--- src/rtl/game_state_controller.sv ---
// Breakout-style game sequencer: start/serve/play/miss/over flow, BCD score and lives.
// Frame timing comes from rising edges of vsync; every update is on the rising edge of clk.
module game_state_controller #(
  parameter int unsigned INIT_LIVES   = 3,
  parameter int unsigned SERVE_FRAMES = 60,
  parameter int unsigned MISS_FRAMES  = 30
) (
  input  logic       clk,
  input  logic       reset,
  input  logic       vsync,
  input  logic       start,
  input  logic       brick_hit,
  input  logic       ball_lost,
  output logic [3:0] score0,
  output logic [3:0] score1,
  output logic [3:0] lives,
  output logic       ball_enable,
  output logic       serve,
  output logic       game_over
);

  // state    | meaning
  // ST_IDLE  | powered up, waiting for a start press
  // ST_SERVE | ball parked at centre, counting SERVE_FRAMES frame ticks
  // ST_PLAY  | ball live; bricks score, a lost ball costs a life
  // ST_MISS  | pause after a lost ball, counting MISS_FRAMES frame ticks
  // ST_OVER  | no lives left, waiting for a fresh start press
  typedef enum logic [2:0] {
    ST_IDLE  = 3'd0,
    ST_SERVE = 3'd1,
    ST_PLAY  = 3'd2,
    ST_MISS  = 3'd3,
    ST_OVER  = 3'd4
  } state_t;

  localparam logic [7:0] SERVE_TC   = 8'(SERVE_FRAMES);
  localparam logic [7:0] MISS_TC    = 8'(MISS_FRAMES);
  localparam logic [3:0] LIVES_INIT = 4'(INIT_LIVES);

  state_t     state;
  state_t     state_nxt;
  logic       vsync_q;
  logic       start_q;
  logic       frame_tick;
  logic       start_edge;
  logic [7:0] frame_cnt;
  logic [7:0] frame_inc;
  logic       serve_done;
  logic       miss_done;
  logic       score_max;

  always_ff @(posedge clk) begin
    if (reset) begin
      vsync_q <= 1'b0;
      start_q <= 1'b0;
    end else begin
      vsync_q <= vsync;
      start_q <= start;
    end
  end

  assign frame_tick = vsync & ~vsync_q;
  assign start_edge = start & ~start_q;
  assign frame_inc  = frame_cnt + 8'd1;
  assign serve_done = frame_tick && (frame_inc == SERVE_TC);
  assign miss_done  = frame_tick && (frame_inc == MISS_TC);
  assign score_max  = (score1 == 4'd9) && (score0 == 4'd9);

  always_ff @(posedge clk) begin
    if (reset) begin
      state <= ST_IDLE;
    end else begin
      state <= state_nxt;
    end
  end

  always_comb begin
    state_nxt = state;
    case (state)
      ST_IDLE, ST_OVER: begin
        if (start_edge) state_nxt = ST_SERVE;
      end
      ST_SERVE: begin
        if (serve_done) state_nxt = ST_PLAY;
      end
      ST_PLAY: begin
        if (ball_lost) state_nxt = (lives <= 4'd1) ? ST_OVER : ST_MISS;
      end
      ST_MISS: begin
        if (miss_done) state_nxt = ST_SERVE;
      end
      default: state_nxt = ST_IDLE;
    endcase
  end

  always_comb begin
    ball_enable = (state == ST_PLAY);
    game_over   = (state == ST_OVER);
  end

  // serve is registered so it lines up with the first cycle of every SERVE visit
  always_ff @(posedge clk) begin
    if (reset) begin
      serve <= 1'b0;
    end else begin
      serve <= (state_nxt == ST_SERVE) && (state != ST_SERVE);
    end
  end

  always_ff @(posedge clk) begin
    if (reset) begin
      score0    <= 4'd0;
      score1    <= 4'd0;
      lives     <= LIVES_INIT;
      frame_cnt <= 8'd0;
    end else begin
      case (state)
        ST_IDLE, ST_OVER: begin
          if (start_edge) begin
            score0    <= 4'd0;
            score1    <= 4'd0;
            lives     <= LIVES_INIT;
            frame_cnt <= 8'd0;
          end
        end
        ST_SERVE: begin
          if (frame_tick) frame_cnt <= serve_done ? 8'd0 : frame_inc;
        end
        ST_PLAY: begin
          if (brick_hit && !score_max) begin
            if (score0 == 4'd9) begin
              score0 <= 4'd0;
              score1 <= score1 + 4'd1;
            end else begin
              score0 <= score0 + 4'd1;
            end
          end
          if (ball_lost) begin
            lives     <= (lives != 4'd0) ? lives - 4'd1 : 4'd0;
            frame_cnt <= 8'd0;
          end
        end
        ST_MISS: begin
          if (frame_tick) frame_cnt <= miss_done ? 8'd0 : frame_inc;
        end
        default: frame_cnt <= 8'd0;
      endcase
    end
  end

endmodule

--- config.mk ---
export PLATFORM = ihp-sg13g2
export DESIGN_NAME = game_state_controller
export DESIGN_NICKNAME = d
export VERILOG_FILES = /design/src/rtl/game_state_controller.sv
export SDC_FILE = /design/constraint.sdc
export NUM_CORES = 1
export LEC_CHECK = 0
export BUFFER_PORTS_ARGS = -buffer_cell sg13g2_buf_2
export CORE_UTILIZATION = 48
export DETAILED_ROUTE_END_ITERATION = 6
export PLACE_DENSITY = 0.76
export SYNTH_ARGS = -nofsm -noshare
export SYNTH_HDL_FRONTEND = slang
export SYNTH_SLANG_ARGS = --single-unit
--- constraint.sdc ---
create_clock -name clk -period 1.65 [get_ports clk]
set_clock_uncertainty 0.2 [all_clocks]
set_input_delay 0.495 -clock clk [delete_from_list [all_inputs] [get_ports clk]]
set_output_delay 0.495 -clock clk [all_outputs]
set_load 0.1 [all_outputs]
--- ihp-sg13g2_excerpts/config.mk ---
# From ihp-sg13g2/config.mk (excerpt)
# A value set with ?= is a default, which the design's own settings replace.
export DONT_USE_CELLS += \
sg13g2_lgcp_1 \
sg13g2_sighold \
sg13g2_slgcp_1 \
sg13g2_dfrbp_2
export IO_PLACER_V ?= Metal2
export IO_PLACER_H ?= Metal3
export MIN_ROUTING_LAYER    ?= Metal2
export MAX_ROUTING_LAYER    ?= Metal5
--- ihp-sg13g2_excerpts/tech.lef ---
# From ihp-sg13g2/lef/sg13g2_tech.lef (excerpt)
LAYER Metal1
  TYPE ROUTING ;
  DIRECTION HORIZONTAL ;
  PITCH 0.42 ;
  WIDTH 0.16 ;
END Metal1
LAYER Metal2
  TYPE ROUTING ;
  DIRECTION VERTICAL ;
  PITCH 0.48 ;
  WIDTH 0.20 ;
END Metal2
LAYER Metal3
  TYPE ROUTING ;
  DIRECTION HORIZONTAL ;
  PITCH 0.42 ;
  WIDTH 0.20 ;
END Metal3
LAYER Metal4
  TYPE ROUTING ;
  DIRECTION VERTICAL ;
  PITCH 0.48 ;
  WIDTH 0.20 ;
END Metal4
LAYER Metal5
  TYPE ROUTING ;
  DIRECTION HORIZONTAL ;
  PITCH 0.42 ;
  WIDTH 0.20 ;
END Metal5
# From ihp-sg13g2/lef/sg13g2_stdcell.lef (excerpt)
SITE CoreSite
  CLASS CORE ;
  SIZE 0.48 BY 3.78 ;
END CoreSite
--- ihp-sg13g2_excerpts/setRC.tcl ---
# From ihp-sg13g2/setRC.tcl (excerpt)
# kohm/um and pF/um, for estimates until the routed wires are extracted.
set_layer_rc -layer Metal2 -resistance 2.53519E-03 -capacitance 1.69121E-04
set_layer_rc -layer Metal3 -resistance 1.54329E-03 -capacitance 1.82832E-04
set_layer_rc -layer Metal4 -resistance 6.31424E-04 -capacitance 1.66454E-04
set_layer_rc -layer Metal5 -resistance 6.84051E-04 -capacitance 8.57431E-05
set_wire_rc -signal -resistance 2.07259E-03 -capacitance 1.73072E-04
set_wire_rc -clock -resistance 2.48603E-03 -capacitance 1.44812E-04
--- ihp-sg13g2_excerpts/cells.lib ---
/* Excerpt of the cell library that the flow read, with its values unchanged. Cells: for some kinds
   of gate, the type with the most total area after synthesis of run 1. Some cells of the worst
   setup path after layout of run 1 are included. Delay tables are given for some arcs of that path,
   cut to the rows and columns near its slews and loads. Everything else is left out. */
/* ihp-sg13g2/lib/sg13g2_stdcell_typ_1p20V_25C.lib */
library (sg13g2_stdcell_typ_1p20V_25C) {
  delay_model : table_lookup;
  capacitive_load_unit (1,pf);
  leakage_power_unit : "1pW";
  time_unit : "1ns";
  voltage_unit : "1V";
  nom_temperature : 25;
  nom_voltage : 1.2;
  operating_conditions (sg13g2_stdcell_typ_1p20V_25C) {
    process : 1;
    temperature : 25;
    voltage : 1.2;
  }
  lu_table_template (TIMING_DELAY_7x7ds1) {
    variable_1 : input_net_transition;
    variable_2 : total_output_net_capacitance;
  }
  cell (sg13g2_a21oi_1) {
    area : 9.072;
    cell_leakage_power : 114.477;
    pin (Y) {
      direction : "output";
      function : "!((A1*A2)+B1)";
      max_capacitance : 0.3;
    }
    pin (A1) {
      direction : "input";
      capacitance : 0.00301392;
    }
    pin (A2) {
      direction : "input";
      capacitance : 0.00304949;
    }
    pin (B1) {
      direction : "input";
      capacitance : 0.00287829;
    }
  }
  cell (sg13g2_buf_4) {
    area : 14.5152;
    pin (X) {
      direction : "output";
      function : "A";
      max_capacitance : 1.2;
      timing () {
        related_pin : "A";
        timing_sense : positive_unate;
        timing_type : combinational;
        cell_rise (TIMING_DELAY_7x7ds1) {
          index_1 ("0.0186, 0.0966");
          index_2 ("0.001, 0.0936, 0.156, 0.2592");
          values ( \
            "0.0708627, 0.146472, 0.190494, 0.262318", \
            "0.112562, 0.189354, 0.233147, 0.305124" \
          );
        }
      }
    }
    pin (A) {
      direction : "input";
      capacitance : 0.00370215;
    }
  }
  cell (sg13g2_dfrbpq_1) {
    area : 48.9888;
    cell_leakage_power : 510.516;
    pin (Q) {
      direction : "output";
      function : "IQ";
      max_capacitance : 0.3;
      timing () {
        related_pin : "CLK";
        timing_sense : non_unate;
        timing_type : rising_edge;
        cell_fall (TIMING_DELAY_7x7ds1) {
          index_1 ("0.0186, 0.0966, 0.174");
          index_2 ("0.0234, 0.039");
          values ( \
            "0.209118, 0.243731", \
            "0.246853, 0.281603", \
            "0.272107, 0.306819" \
          );
        }
      }
    }
    pin (CLK) {
      direction : "input";
      capacitance : 0.00276968;
    }
    pin (D) {
      direction : "input";
      capacitance : 0.00141962;
    }
    pin (RESET_B) {
      direction : "input";
      capacitance : 0.00508666;
    }
    ff (IQ,IQN) {
      clear : "RESET_B'";
      clocked_on : "CLK";
      next_state : "D";
    }
  }
  cell (sg13g2_inv_2) {
    area : 7.2576;
    pin (Y) {
      direction : "output";
      function : "!(A)";
      max_capacitance : 0.6;
      timing () {
        related_pin : "A";
        timing_sense : negative_unate;
        timing_type : combinational;
        cell_rise (TIMING_DELAY_7x7ds1) {
          index_1 ("0.0186, 0.0966");
          index_2 ("0.001, 0.0468");
          values ( \
            "0.0178818, 0.0843021", \
            "0.0336635, 0.126716" \
          );
        }
      }
    }
    pin (A) {
      direction : "input";
      capacitance : 0.00567488;
    }
  }
  cell (sg13g2_nand2_2) {
    area : 10.8864;
    pin (Y) {
      direction : "output";
      function : "!(A*B)";
      max_capacitance : 0.6;
      timing () {
        related_pin : "B";
        timing_sense : negative_unate;
        timing_type : combinational;
        cell_fall (TIMING_DELAY_7x7ds1) {
          index_1 ("0.0186, 0.0966, 0.174");
          index_2 ("0.001, 0.0468");
          values ( \
            "0.0335398, 0.133185", \
            "0.0573555, 0.170153", \
            "0.0707263, 0.201703" \
          );
        }
      }
    }
    pin (A) {
      direction : "input";
      capacitance : 0.00559162;
    }
    pin (B) {
      direction : "input";
      capacitance : 0.00571313;
    }
  }
  cell (sg13g2_nor2_2) {
    area : 10.8864;
    pin (Y) {
      direction : "output";
      function : "!(A+B)";
      max_capacitance : 0.3;
      timing () {
        related_pin : "B";
        timing_sense : negative_unate;
        timing_type : combinational;
        cell_rise (TIMING_DELAY_7x7ds1) {
          index_1 ("0.0966, 0.174, 0.3294");
          index_2 ("0.001, 0.0234");
          values ( \
            "0.0515849, 0.133242", \
            "0.062146, 0.161613", \
            "0.0767924, 0.204997" \
          );
        }
      }
    }
    pin (A) {
      direction : "input";
      capacitance : 0.00580332;
    }
    pin (B) {
      direction : "input";
      capacitance : 0.00560432;
    }
  }
  cell (sg13g2_o21ai_1) {
    area : 9.072;
    cell_leakage_power : 126.64;
    pin (Y) {
      direction : "output";
      function : "!((A1+A2)*B1)";
      max_capacitance : 0.3;
    }
    pin (A1) {
      direction : "input";
      capacitance : 0.00337155;
    }
    pin (A2) {
      direction : "input";
      capacitance : 0.0033406;
    }
    pin (B1) {
      direction : "input";
      capacitance : 0.00320963;
    }
  }
}
# Word-level counts from Yosys, hierarchy flattened
# Cells that the tools add are included.
# W data, S select, Z words.
[totals]
out_inout_bits = 15
register_bits = 26
inputBits = 6
word_cells = 71
[classes]
bitwise_logic = 4
eq_ne = 16
order_cmp = 1
n_reduce_logical = 14
mux = 24
n_addsub = 4
[ops]
columns = ["op", "count"]
rows = [
  ["$mux W8", 6],
  ["$mux W4", 8],
  ["$pmux W8 S4", 1],
  ["$pmux W4 S2", 3],
  ["$mux W3", 5],
  ["$pmux W3 S4", 1],
  ["$add A4 B1 Y4 const B", 2],
  ["$add A8 B1 Y8 const B", 1],
  ["$eq A4 B4 Y1 const B", 2],
  ["$eq A8 B5 Y1 const B", 1],
  ["$eq A8 B6 Y1 const B", 1],
  ["$ne A2 B2 Y1 const B", 4],
  ["$reduce_and A4 Y1", 2],
  ["$eq A3 B1 Y1 const B", 2],
  ["$eq A3 B2 Y1 const B", 2],
  ["$reduce_and A3 Y1", 2],
  ["$logic_and A1 B1 Y1", 5],
  ["$le A4 B1 Y1 const B", 1],
  ["$ne A2 B1 Y1 const B", 2],
  ["$reduce_bool A4 Y1", 1],
  ["$sub A4 B1 Y4 const B", 1],
  ["$eq A3 B3 Y1 const B", 1],
  ["$logic_not A3 Y1", 1],
  ["$ne A3 B1 Y1 const B", 1],
  ["other kinds (5)", 7],
]

# Longest topological paths before layout
# Gate-level depths: netlist of run 1.
[depth]
depth_word = 7
ltp_mapped = 6
mapped_depth_nobuf = 6

# Least setup slack after synthesis of run 1
# OpenSTA, ideal clock, no wires.
[synth_path]
kind = "register to register"
from = "reg score0[0]"
to = "reg score1[0]"
n_path_buf = 1
setup_time_ns = 0.126
arrival_ns = 1.197
period_less_slack_ns = 1.523
stages_incl_launch_ff = 7
t_required_ns = 1.324
path_slack_ns = 0.127
cell_sequence = "dfrbpq_1 > nand2_1 > or4_1 > a21oi_2 > buf_4 > o21ai_1 > a21oi_1"
[synth_via]
elab_chain_len = 6
elab_cells_between_ends = 7
classes_between = "eq/ne (3); reduce/logical (4)"
[synth_rtl]
columns = ["element", "line_no", "source"]
rows = [
  ["from (decl)", "14", "output logic [3:0] score0,"],
  ["from (signal assigned)", "135", "score0 <= score0 + 4'd1;"],
  ["$eq A4 B4 Y1 *", "67, 131", ""],
  ["$logic_and A1 B1 Y1", "67", "assign score_max = (score1 == 4'd9) && (score0 == 4'd9);"],
  ["$logic_not A1 Y1", "130", "if (brick_hit && !score_max) begin"],
  ["$logic_and A1 B1 Y1", "130", ""],
  ["$ne A2 B1 Y1 (no source line)", "n/a", ""],
  ["$reduce_and A4 Y1 (no source line) *", "n/a", ""],
  ["to (signal assigned)", "133", "score1 <= score1 + 4'd1;"],
  ["to (decl)", "15", "output logic [3:0] score1,"],
]
# Every way passes the cells marked *; elsewhere a longest branch is shown, timed or not.
# A chain may end at the register's enable or synchronous reset.

# Worst setup path after layout of run 1
[layout_path]
from = "reg state[2]"
to = "out ball_enable"
[layout_via]
elab_chain_len = 1
[layout_rtl]
columns = ["element", "line_no", "source"]
rows = [
  ["from (decl)", "40", "state_t state;"],
  ["from (signal assigned)", "73", "state <= state_nxt;"],
  ["$eq A3 B2 Y1", "97", "ball_enable = (state == ST_PLAY);"],
  ["to (decl)", "17", "output logic ball_enable,"],
]
# No other way between the ends.

# Cells and area after synthesis of run 1, for the excerpt's cell types
[synth_cell_usage]
columns = ["lib_cell", "count", "total_area_um2"]
rows = [
  ["dfrbpq_1", 26, 1273.7],
  ["a21oi_1", 25, 226.8],
  ["o21ai_1", 19, 172.4],
  ["buf_4", 2, 29.0],
  ["nand2_2", 1, 10.9],
  ["inv_2", 1, 7.3],
  ["types not in the excerpt (26)", 129, 1206.4],
  ["all cells", 203, 2926.4],
]

# Cell delays on the worst setup path of the routed design of run 1
# Loads are pin plus wire capacitance. Wire resistance can move a delay away from a plain table lookup.
[layout_path_start]
kind = "register to output"
launch_clk_at_ns = 0.1894
[layout_path_arcs]
columns = ["lib_cell", "pins", "edge_in_out", "input_wire_delay_ns", "input_slew_ns", "output_load_pF", "arc_delay_ns"]
rows = [
  ["dfrbpq_1", "CLK to Q", "rise to fall", 0.0000, 0.0448, 0.0299, 0.2360],
  ["nor2_2", "B to Y", "fall to rise", 0.0005, 0.0973, 0.0167, 0.1091],
  ["nand2_2", "B to Y", "rise to fall", 0.0002, 0.0942, 0.0086, 0.0752],
  ["inv_2", "A to Y", "fall to rise", 0.0000, 0.0484, 0.0292, 0.0710],
  ["buf_4", "A to X", "rise to rise", 0.0002, 0.0698, 0.1054, 0.1815],
]
[layout_path_end]
arrival_ns = 0.8652
t_required_ns = 0.9550
path_slack_ns = 0.0898

==> flow_metrics.py, run 1 <==
metrics = {
    "worst_setup_path": {
        "crit_fanout": 6,
        "cp_data_arrival_time_ns": 0.87,
        "worstSetupPathType": "reg -> out",
        "rr_endpoint": "score1[3]",
        "cp-endpoint": "ball_enable",
        "rr_startpoint": "state[0]",
        "required_ns": 0.95,
        "crit_path_start_kind": "flop",
        "crit_path_end_kind": "output pin",
        "worstRegToRegCells": 8,
        "worstSetupStartpoint": "state[2]",
        "reg2reg_setup_slack_ns": 0.24,
    },
    "job": {
        "drv_cap": 0,
    },
    "place": {
        "dpl-instance-area_um2": 3310,
        "io_buffer_count": 20,
        "hpwl_um": 4010,
        "globalplace.congestion": 0.449,
    },
    "timing": {
        "worst_slew_pin_slew_ns": 0.273,
        "rsz0062_at_grt": "false",
        "final-hold-violation-count": 0,
        "relSlewSlack_pct": 89.1,
        "final_max_slew_viol_count": 0,
        "drv_fanout": 0,
        "setup-tns-final_ns": 0,
        "post-route-min-period_ns": 1.56,
        "max_freq_mhz": 641,
        "setup_viol": 0,
        "finalCritPeriodShare_pct": 94.6,
    },
    "route": {
        "drt-initial-drc-count": 40,
        "route.vias.total": 1518,
        "dr.pass1.iters": 4,
        "wl_per_cell_um": 19.5,
        "wl_um": 5100,
        "ant_nets": 0,
        "wl_metal4_um": 120,
        "routed_via_density": 5.82,
        "wl_metal2_um": 2710,
        "wl_metal3_um": 2270,
        "drc": 0,
    },
    "floorplanning": {
        "core_area_um2": 5880,
        "start_util_pct": 49.8,
        "num_io_pins": 21,
        "fp.dieArea_um2": 12800,
        "die_w_um": 113,
        "dieHeight_um": 113,
        "fp-row-count": 20,
        "nWellTaps": 0,
    },
    "logic_synthesis": {
        "yosysWarningCount": 1,
        "syn_inst": 203,
        "synthFlopType": "dfrbpq_1",
        "yosysTopAreaCell": "dfrbpq_1",
        "syn_area_per_cell_um2": 14.4,
        "syn_area_um2": 2930,
        "synthTopCellsByArea": "dfrbpq_1 (44%), a21oi_1 (7.8%), o21ai_1 (5.9%)",
        "synth_top_area_share_pct": 43.5,
        "synthDistinctLibCells": 32,
        "seq_area_frac_synth_pct": 43.5,
        "synth-seq-cells": 26,
    },
    "grt": {
        "grt_pass1_wl_um": 8820,
        "antenna_found_initial": 0,
        "track_usage_pct": 6.02,
        "grt_max_degree": 9,
        "grt_remaining_overflow": 0,
        "grt_pass1_vias": 1570,
    },
    "power": {
        "leakage_nw": 163,
        "peakVddDrop_mv": 3.14,
        "p_per_area_nw_per_um2": 351,
    },
    "clocking": {
        "clockBufferDepth": 2,
        "cts_root_buf": "buf_4",
        "cts_setup_buffers": 0,
        "clock_sinks": 26,
        "cts_tree": "done",
        "numCtsBuffers": 5,
        "ctsHtreeMaxLevel": 2,
        "cts.clk_slew.worst_paths_ns": 0.05,
        "clkLatencyLatePin_ns": 0.19,
    },
    "outcome": {
        "outcome": "finished clean",
    },
    "cells_and_area": {
        "drive_gt1_share_pct": 12.3,
        "num-nets-final": 267,
        "design_area_um2": 3400,
        "areaGrowthSynthToFinish_pct": 16.3,
        "antenna_cells": 0,
        "n_fill_cell": 347,
    },
    "min_path": {
        "hold_class": "reg -> reg",
        "min-delay-start": "frame_cnt[7]",
    },
}
==> Yosys cell counts, types with 4 or more instances <==
cell type / number
dfrbpq_1: 26
a21oi_1: 25
o21ai_1: 19
nand2_1: 17
nor2_1: 16
nor3_1: 12
nor2b_1: 11
inv_1: 9
and2_1: 8
nand2b_1: 8
nand3_1: 8
a22oi_1: 5
buf_1: 4
or3_1: 4
or4_1: 4
==> metrics by stage <==
step	hold WS, ns	setup WS, ns	power [mW]	std cells	utilization (%)
2_1_floorplan	0.0832	0.127	0.932	228	-
3_3_place_gp	0.103	0.0554	0.958	254	56.2
3_5_place_dp	0.114	0.0508	0.960	254	56.2
4_1_cts	0.131	0.0171	1.21	261	57.7
5_1_grt	0.160	0.00445	1.24	261	57.9
6_report	0.126	0.0898	1.19	261	57.9
==> layout by cell type (no fill, tap or decap), drive strengths merged, types with 3 or more instances in the layout <==
| cell | netlist | layout |
|---|---|---|
| o21ai | 19 | 19 |
| a22oi | 5 | 5 |
| nor2 | 16 | 16 |
| nor2b | 11 | 11 |
| dfrbpq | 26 | 26 |
| and4 | 3 | 3 |
| and2 | 8 | 8 |
| buf | 7 | 38 |
| inv | 10 | 12 |
| tiehi | 1 | 26 |
| a21oi | 26 | 26 |
| or4 | 4 | 4 |
| nor3 | 12 | 12 |
| nand2 | 18 | 18 |
| nand2b | 8 | 8 |
| nand3 | 8 | 8 |
| or3 | 4 | 4 |
| or2 | 3 | 3 |
| and3 | 3 | 3 |
==> state kept, by name, summed over array words and instances (netlist names) <==
| signal | flops |
|---|---|
| frame_cnt | 8 |
| start_q | 1 |
| serve | 1 |
| score1 | 4 |
| state | 3 |
| vsync_q | 1 |
| score0 | 4 |
| lives | 4 |
==> how the worst min path moves through the flow <==
stage / to / slack (ns) / cells past startpoint
after CTS: frame_cnt[7] / 0.13 / 2
after global placement: frame_cnt[7] / 0.10 / 2
after detailed placement: frame_cnt[7] / 0.11 / 2
after floorplan: frame_cnt[3] / 0.08 / 2
after global routing: frame_cnt[7] / 0.16 / 2
final: frame_cnt[7] / 0.13 / 2
==> cell type report <==
type                       instances  area (um2)  share of cell area, %
multi-input combinational        159        1510                   44.4
sequential                        26        1270                   37.4
timing repair buffer              33         290                   8.53
tie                               26         189                   5.54
clock buffer                       5        72.6                   2.13
inverter                          10        56.2                   1.65
clock inverter                     2        10.9                  0.320
==> critical path: stages, from the launching register on <==
cell and delay (ns):
dfrbpq_1 0.24, nor2_2 0.11, nand2_2 0.08, inv_2 0.07
buf_4 0.18
==> per-layer routing <==
layer   vias to the layer above  GRT usage (%)  part of all wire [%]
Metal5                        -              0                     0
Metal4                        0              0                   2.4
Metal3                       25           9.26                    44
Metal2                      671           15.6                    53
Metal1                      822              -                     -
==> power by group <==
group	switching (mW)	internal, mW
combinational	0.0654	0.0275
sequential	0.00409	0.852
clock	0.129	0.116
total	0.199	0.996
==> what timing repair did <==
item                       in CTS  in global routing
gates resized for setup         1                  2
hold buffers                    0                  0
setup endpoints to repair       1                  2
pin swaps                       0                  0
==> kinds of logic after synthesis <==
kind of cell	count (synthesis)	share of synthesized area (%)
and+or+nand+nor	103	32.6
muxes	1	0.620
DFF	26	43.5
buffers and inverters	17	4.71
other	1	0.248
xor gates and xnor gates	1	0.496
AOI/OAI and AO/OA	54	17.8
Power figures use the tool's default switching activity.
==> run 2: changes to the inputs <==
Settings changed: CELL_PAD_IN_SITES_DETAIL_PLACEMENT set to 1, CELL_PAD_IN_SITES_GLOBAL_PLACEMENT set to 2, CORE_UTILIZATION 48 to 37, PLACE_DENSITY 0.76 to 0.87.
==> run 2 against run 1 <==
  * Utilization decreased by 13 points
  * Global-route usage fell by 0.39 points
  * Total power is 2.1% higher
  * Final area increased by 1.0%
  * Fmax is 1.3% lower
  * Sequential power is essentially flat
  * Via count grew 1.3%
  * Worst hold slack got worse by 0.0076 ns
==> flow_metrics.py, run 2 (synthesized netlist as in run 1, its figures left out) <==
metrics = {
    "grt": {
        "grt_pass1_vias": 1642,
        "grtUsagemetal4_pct": 0,
        "grt_max_degree": 9,
        "grt_remaining_overflow": 0,
        "use_metal3_pct": 8.74,
        "grt_pass1_wl_um": 9920,
        "use_metal2_pct": 14.5,
        "track_usage_pct": 5.63,
        "grt.busiest_layer": "Metal2",
        "antenna_found_initial": 0,
    },
    "worst_setup_path": {
        "worstSetupPathType": "reg -> out",
        "required_ns": 0.95,
        "worstRegToRegCells": 6,
        "reg2reg_setup_slack_ns": 0.25,
        "crit_fanout": 8,
        "crit_path_start_kind": "flop",
        "crit_path_end_kind": "output pin",
        "worstSetupStartpoint": "state[1]",
        "rr_endpoint": "serve",
        "cp-endpoint": "game_over",
        "rr_startpoint": "frame_cnt[1]",
        "cp_data_arrival_time_ns": 0.89,
    },
    "job": {
        "drv_cap": 0,
    },
    "floorplanning": {
        "core_area_um2": 7680,
        "num_io_pins": 21,
        "fp-row-count": 23,
        "start_util_pct": 38.1,
        "fp.dieArea_um2": 15400,
        "die_w_um": 124,
        "dieHeight_um": 124,
        "nWellTaps": 0,
    },
    "clocking": {
        "cts_hold_buf": 0,
        "clkLatencyLatePin_ns": 0.20,
        "numCtsBuffers": 5,
        "cts_tree": "done",
        "cts.clk_slew.worst_paths_ns": 0.05,
        "ctsHtreeMaxLevel": 2,
        "clock_sinks": 26,
        "cts_root_buf": "buf_4",
        "clockBufferDepth": 2,
        "cts_setup_buffers": 0,
    },
    "timing": {
        "relSlewSlack_pct": 88.4,
        "rsz0062_at_grt": "false",
        "post-route-min-period_ns": 1.58,
        "setup_viol": 0,
        "finalCritPeriodShare_pct": 95.8,
        "final_max_slew_viol_count": 0,
        "worst_slew_pin_slew_ns": 0.292,
        "setup-tns-final_ns": 0,
        "drv_fanout": 0,
        "final-hold-violation-count": 0,
        "setup_ws_ns": 0.0698,
        "max_freq_mhz": 633,
    },
    "route": {
        "wl_per_cell_um": 22.2,
        "ant_nets": 0,
        "wl_metal4_um": 56,
        "dr.pass1.iters": 4,
        "wl_um": 5890,
        "wl_metal2_um": 3130,
        "drt-initial-drc-count": 70,
        "route.vias.total": 1537,
        "routed_via_density": 5.80,
        "drc": 0,
        "wl_metal3_um": 2710,
    },
    "cells_and_area": {
        "largest_reg_flops": 8,
        "antenna_cells": 0,
        "fin_util_pct": 44.8,
        "areaGrowthSynthToFinish_pct": 17.5,
        "design_area_um2": 3440,
        "drive_gt1_share_pct": 11.7,
        "largest_register": "frame_cnt",
        "final_cell_mix": "dfrbpq_1 (26), tiehi (26), a21oi_1 (25)",
        "num-nets-final": 271,
        "n_fill_cell": 599,
    },
    "power": {
        "combPwrFrac_pct": 8.0,
        "p_per_area_nw_per_um2": 355,
        "seqPwrFrac_pct": 70.3,
        "switching_share_pct": 18.2,
        "leakage_nw": 246,
        "power_mw": 1.22,
        "netSwitchingPower_mw": 0.221,
        "clockPowerShare_pct": 21.7,
        "peakVddDrop_mv": 4.26,
        "p_int_mw": 0.997,
    },
    "min_path": {
        "hold_class": "reg -> reg",
        "worstHoldPathCells": 2,
        "min-delay-start": "frame_cnt[3]",
    },
    "place": {
        "globalplace.congestion": 0.461,
        "io_buffer_count": 20,
        "hpwl_um": 4590,
        "post-place-ws_ns": 0.0303,
        "dpl-instance-area_um2": 3340,
    },
    "outcome": {
        "outcome": "finished clean",
    },
}
[run 2: changes by cell type in the layout (fill, tap and decap cells not counted), sizes merged]
cell / delta
buf: +4
[run 2: final cells by class]
type	instances	area, um2	area share (%)
clock buffer	5	72.6	2.11
clock inverter	2	10.9	0.317
inverter	10	56.2	1.64
multi-input combinational	159	1510	43.9
sequential	26	1270	37.0
tie	26	189	5.49
timing repair buffer	37	328	9.55
[run 2: through the flow]
stage	hold WS (ns)	instances
2_1_floorplan	0.0832	228
3_3_place_gp	0.107	258
3_5_place_dp	0.108	258
4_1_cts	0.125	265
5_1_grt	0.148	265
6_report	0.119	265
[run 2: repair_timing]
item,in CTS,in global routing
gates cloned,0,0
endpoints found under the setup margin,1,1
resized for setup,1,1
[run 2: power by group through the flow]
stage,Clock [mW],Combinational [mW],Sequential (mW)
after detailed placement,0,0.0967,0.870
after global placement,0,0.0960,0.869
after floorplan,0,0.0538,0.879
final,0.265,0.0975,0.857
after global routing,0.306,0.110,0.856
after CTS,0.280,0.0973,0.856
[run 2: routing by layer]
| metal | share of wire (%) | up-vias |
|---|---|---|
| Metal2 | 53 | 689 |
| Metal3 | 46 | 12 |
| Metal4 | 0.95 | 0 |
| Metal1 | - | 836 |
| Metal5 | 0 | - |
[run 2: worst min-delay path by stage]
stage                     slack [ns]      endpoint
after floorplan                 0.08  frame_cnt[3]
after global placement          0.11     score1[1]
after detailed placement        0.11  frame_cnt[7]
after CTS                       0.12  frame_cnt[7]
after global routing            0.15  frame_cnt[3]
final                           0.12  frame_cnt[3]
[run 2: critical path, stage by stage (launching register included)]
cell	delay (ns)
dfrbpq_1	0.26
nor2_1	0.11
and2_1	0.11
buf_2	0.21
==> run 3: changes to the inputs <==
Settings changed: CORE_UTILIZATION 37 to 34, PLACE_DENSITY 0.87 to 0.85.
Clock period 1.65 ns to 1.4 ns, I/O delays scaled along.
==> run 3 against run 2 <==
  * Die area rose by 6.3%
  * Combinational power rose by 38%
  * Critical path depth did not move
  * Clock power rose by 18%
  * Total power rose by 20%
  * Via count rose by 4.3%
  * Clock-buffer cell count did not move
  * Utilization rose by 0.25 points
  * First-iteration DRC count rose by 13%
  * Wire length rose by 4.7%
  * Largest cell class unchanged
==> flow_metrics.py, run 3 (synthesized netlist as in run 1, its figures left out) <==
metrics = {
    "route": {
        "drt-initial-drc-count": 79,
        "routed_via_density": 5.55,
        "drc": 0,
        "wl_metal3_um": 2710,
        "wl_metal4_um": 32,
        "wl_um": 6170,
        "dr.pass1.iters": 4,
        "wl_per_cell_um": 21.3,
        "wl_metal2_um": 3420,
        "route.vias.total": 1603,
        "ant_nets": 0,
        "dr.max_layer_used": "Metal4",
    },
    "power": {
        "power_mw": 1.46,
        "switching_share_pct": 18.2,
        "leakage_nw": 272,
        "p_int_mw": 1.19,
        "peakVddDrop_mv": 2.97,
        "seqPwrFrac_pct": 69.3,
        "clockPowerShare_pct": 21.4,
        "p_per_area_nw_per_um2": 387,
        "combPwrFrac_pct": 9.3,
        "netSwitchingPower_mw": 0.266,
    },
    "clocking": {
        "cts.clk_slew.worst_paths_ns": 0.05,
        "clock_sinks": 26,
        "numCtsBuffers": 5,
        "cts_root_buf": "buf_4",
        "clockBufferDepth": 2,
        "cts_tree": "done",
        "clkLatencyLatePin_ns": 0.20,
        "ctsHtreeMaxLevel": 2,
    },
    "min_path": {
        "hold_class": "reg -> reg",
        "min-delay-start": "frame_cnt[3]",
        "holdPathEnd": "frame_cnt[3]",
        "worstHoldPathCells": 2,
    },
    "cells_and_area": {
        "antenna_cells": 0,
        "final_cell_mix": "buf_1 (32), tiehi (26), a21oi_1 (25)",
        "areaGrowthSynthToFinish_pct": 28.6,
        "layout_commonest_cell": "buf_1",
        "num-nets-final": 295,
        "fin_cells": 289,
        "drive_gt1_share_pct": 18.3,
        "largest_register": "frame_cnt",
        "largest_reg_flops": 8,
    },
    "timing": {
        "relSlewSlack_pct": 88.7,
        "final-hold-violation-count": 0,
        "drv_fanout": 0,
        "final_max_slew_viol_count": 0,
        "worst_slew_pin_slew_ns": 0.283,
        "post-route-min-period_ns": 1.35,
        "holdWs_ns": 0.126,
        "rsz0062_at_grt": "true",
        "finalCritPeriodShare_pct": 96.7,
        "setup_ws_ns": 0.0456,
        "max_freq_mhz": 738,
        "setup_viol": 0,
    },
    "worst_setup_path": {
        "critical_path.slowest_cell": "dfrbpq_2",
        "worstRegToRegCells": 5,
        "rr_startpoint": "frame_cnt[3]",
        "cp_data_arrival_time_ns": 0.73,
        "cp_cell_sequence": "nor2_2 > and2_2 > buf_16",
        "cpPeakStageDelay_ns": 0.21,
        "worstSetupPathType": "reg -> out",
        "required_ns": 0.78,
        "crit_path_start_kind": "flop",
        "crit_fanout": 4,
        "rr_endpoint": "frame_cnt[7]",
        "reg2reg_setup_slack_ns": 0.07,
        "crit_path_end_kind": "output pin",
    },
    "floorplanning": {
        "nWellTaps": 0,
        "num_io_pins": 21,
        "die_w_um": 128,
        "fp.dieArea_um2": 16300,
        "start_util_pct": 35.0,
        "dieHeight_um": 128,
        "fp-row-count": 24,
        "core_area_um2": 8360,
    },
    "grt": {
        "grt_pass1_vias": 1693,
        "track_usage_pct": 5.45,
        "grt_max_degree": 9,
        "grt_pass1_wl_um": 10100,
        "antenna_found_initial": 0,
        "grt_remaining_overflow": 0,
    },
    "place": {
        "hpwl_um": 4840,
        "dpl.cell_count": 272,
        "io_buffer_count": 20,
        "post-place-ws_ns": -0.0897,
        "globalplace.congestion": 0.453,
    },
    "outcome": {
        "outcome": "finished clean",
    },
    "job": {
        "drv_cap": 0,
    },
}
[run 3: cell count changes in the layout (fill, tap and decap cells not counted), sizes merged]
cell  previous run  this run
buf             42        66
[run 3: how the worst max path moves through the flow]
stage	start	end	slack [ns]	cells after the start
4_1_cts	state[2]	game_over	0.009	3
3_5_place_dp	vsync	serve	-0.09	6
3_3_place_gp	vsync	serve	-0.08	6
5_1_grt	state[1]	game_over	-0.02	3
2_1_floorplan	score1[1]	score1[0]	0.0001	6
6_report	state[1]	game_over	0.05	3
[run 3: layer usage]
metal	vias to the layer above	GRT usage, %
Metal1	882	-
Metal4	0	0
Metal5	-	0
Metal2	714	13.7
Metal3	7	8.65
[run 3: cell type report]
class	count	area, um2
sequential	26	1290
clock inverter	2	10.9
multi-input combinational	159	1520
tie	26	189
clock buffer	5	72.6
inverter	10	59.9
timing repair buffer	61	619
fill	636	4600
[run 3: metrics by stage]
step | area, um2 | util (%) | TNS (ns)
after floorplan | 3120 | - | 0
after global placement | 3550 | 42.5 | -0.737
after detailed placement | 3550 | 42.5 | -0.950
after global routing | 3760 | 45.0 | -0.0246
after CTS | 3660 | 43.8 | 0
final | 3760 | 45.0 | 0
[run 3: timing repair]
| action | 4_1_cts | 5_1_grt |
|---|---|---|
| gates resized for setup | 8 | 9 |
| setup buffers | 0 | 10 |
| endpoints found under the setup margin | 4 | 10 |
| pin swaps | 0 | 7 |
| hold buffers | 0 | 0 |
[run 3: worst max-delay path, delay by kind of cell (launching register included)]
family	cells	cell delay (ns)
simple gates	2	0.24
flops	1	0.21
buf+inv	1	0.10
[run 3: power groups by stage]
stage / Clock (mW) / Combinational (mW) / Sequential, mW
4_1_cts: 0.323 / 0.132 / 1.01
3_3_place_gp: 0 / 0.129 / 1.02
2_1_floorplan: 0 / 0.0633 / 1.04
3_5_place_dp: 0 / 0.130 / 1.02
6_report: 0.312 / 0.135 / 1.01
5_1_grt: 0.354 / 0.153 / 1.01
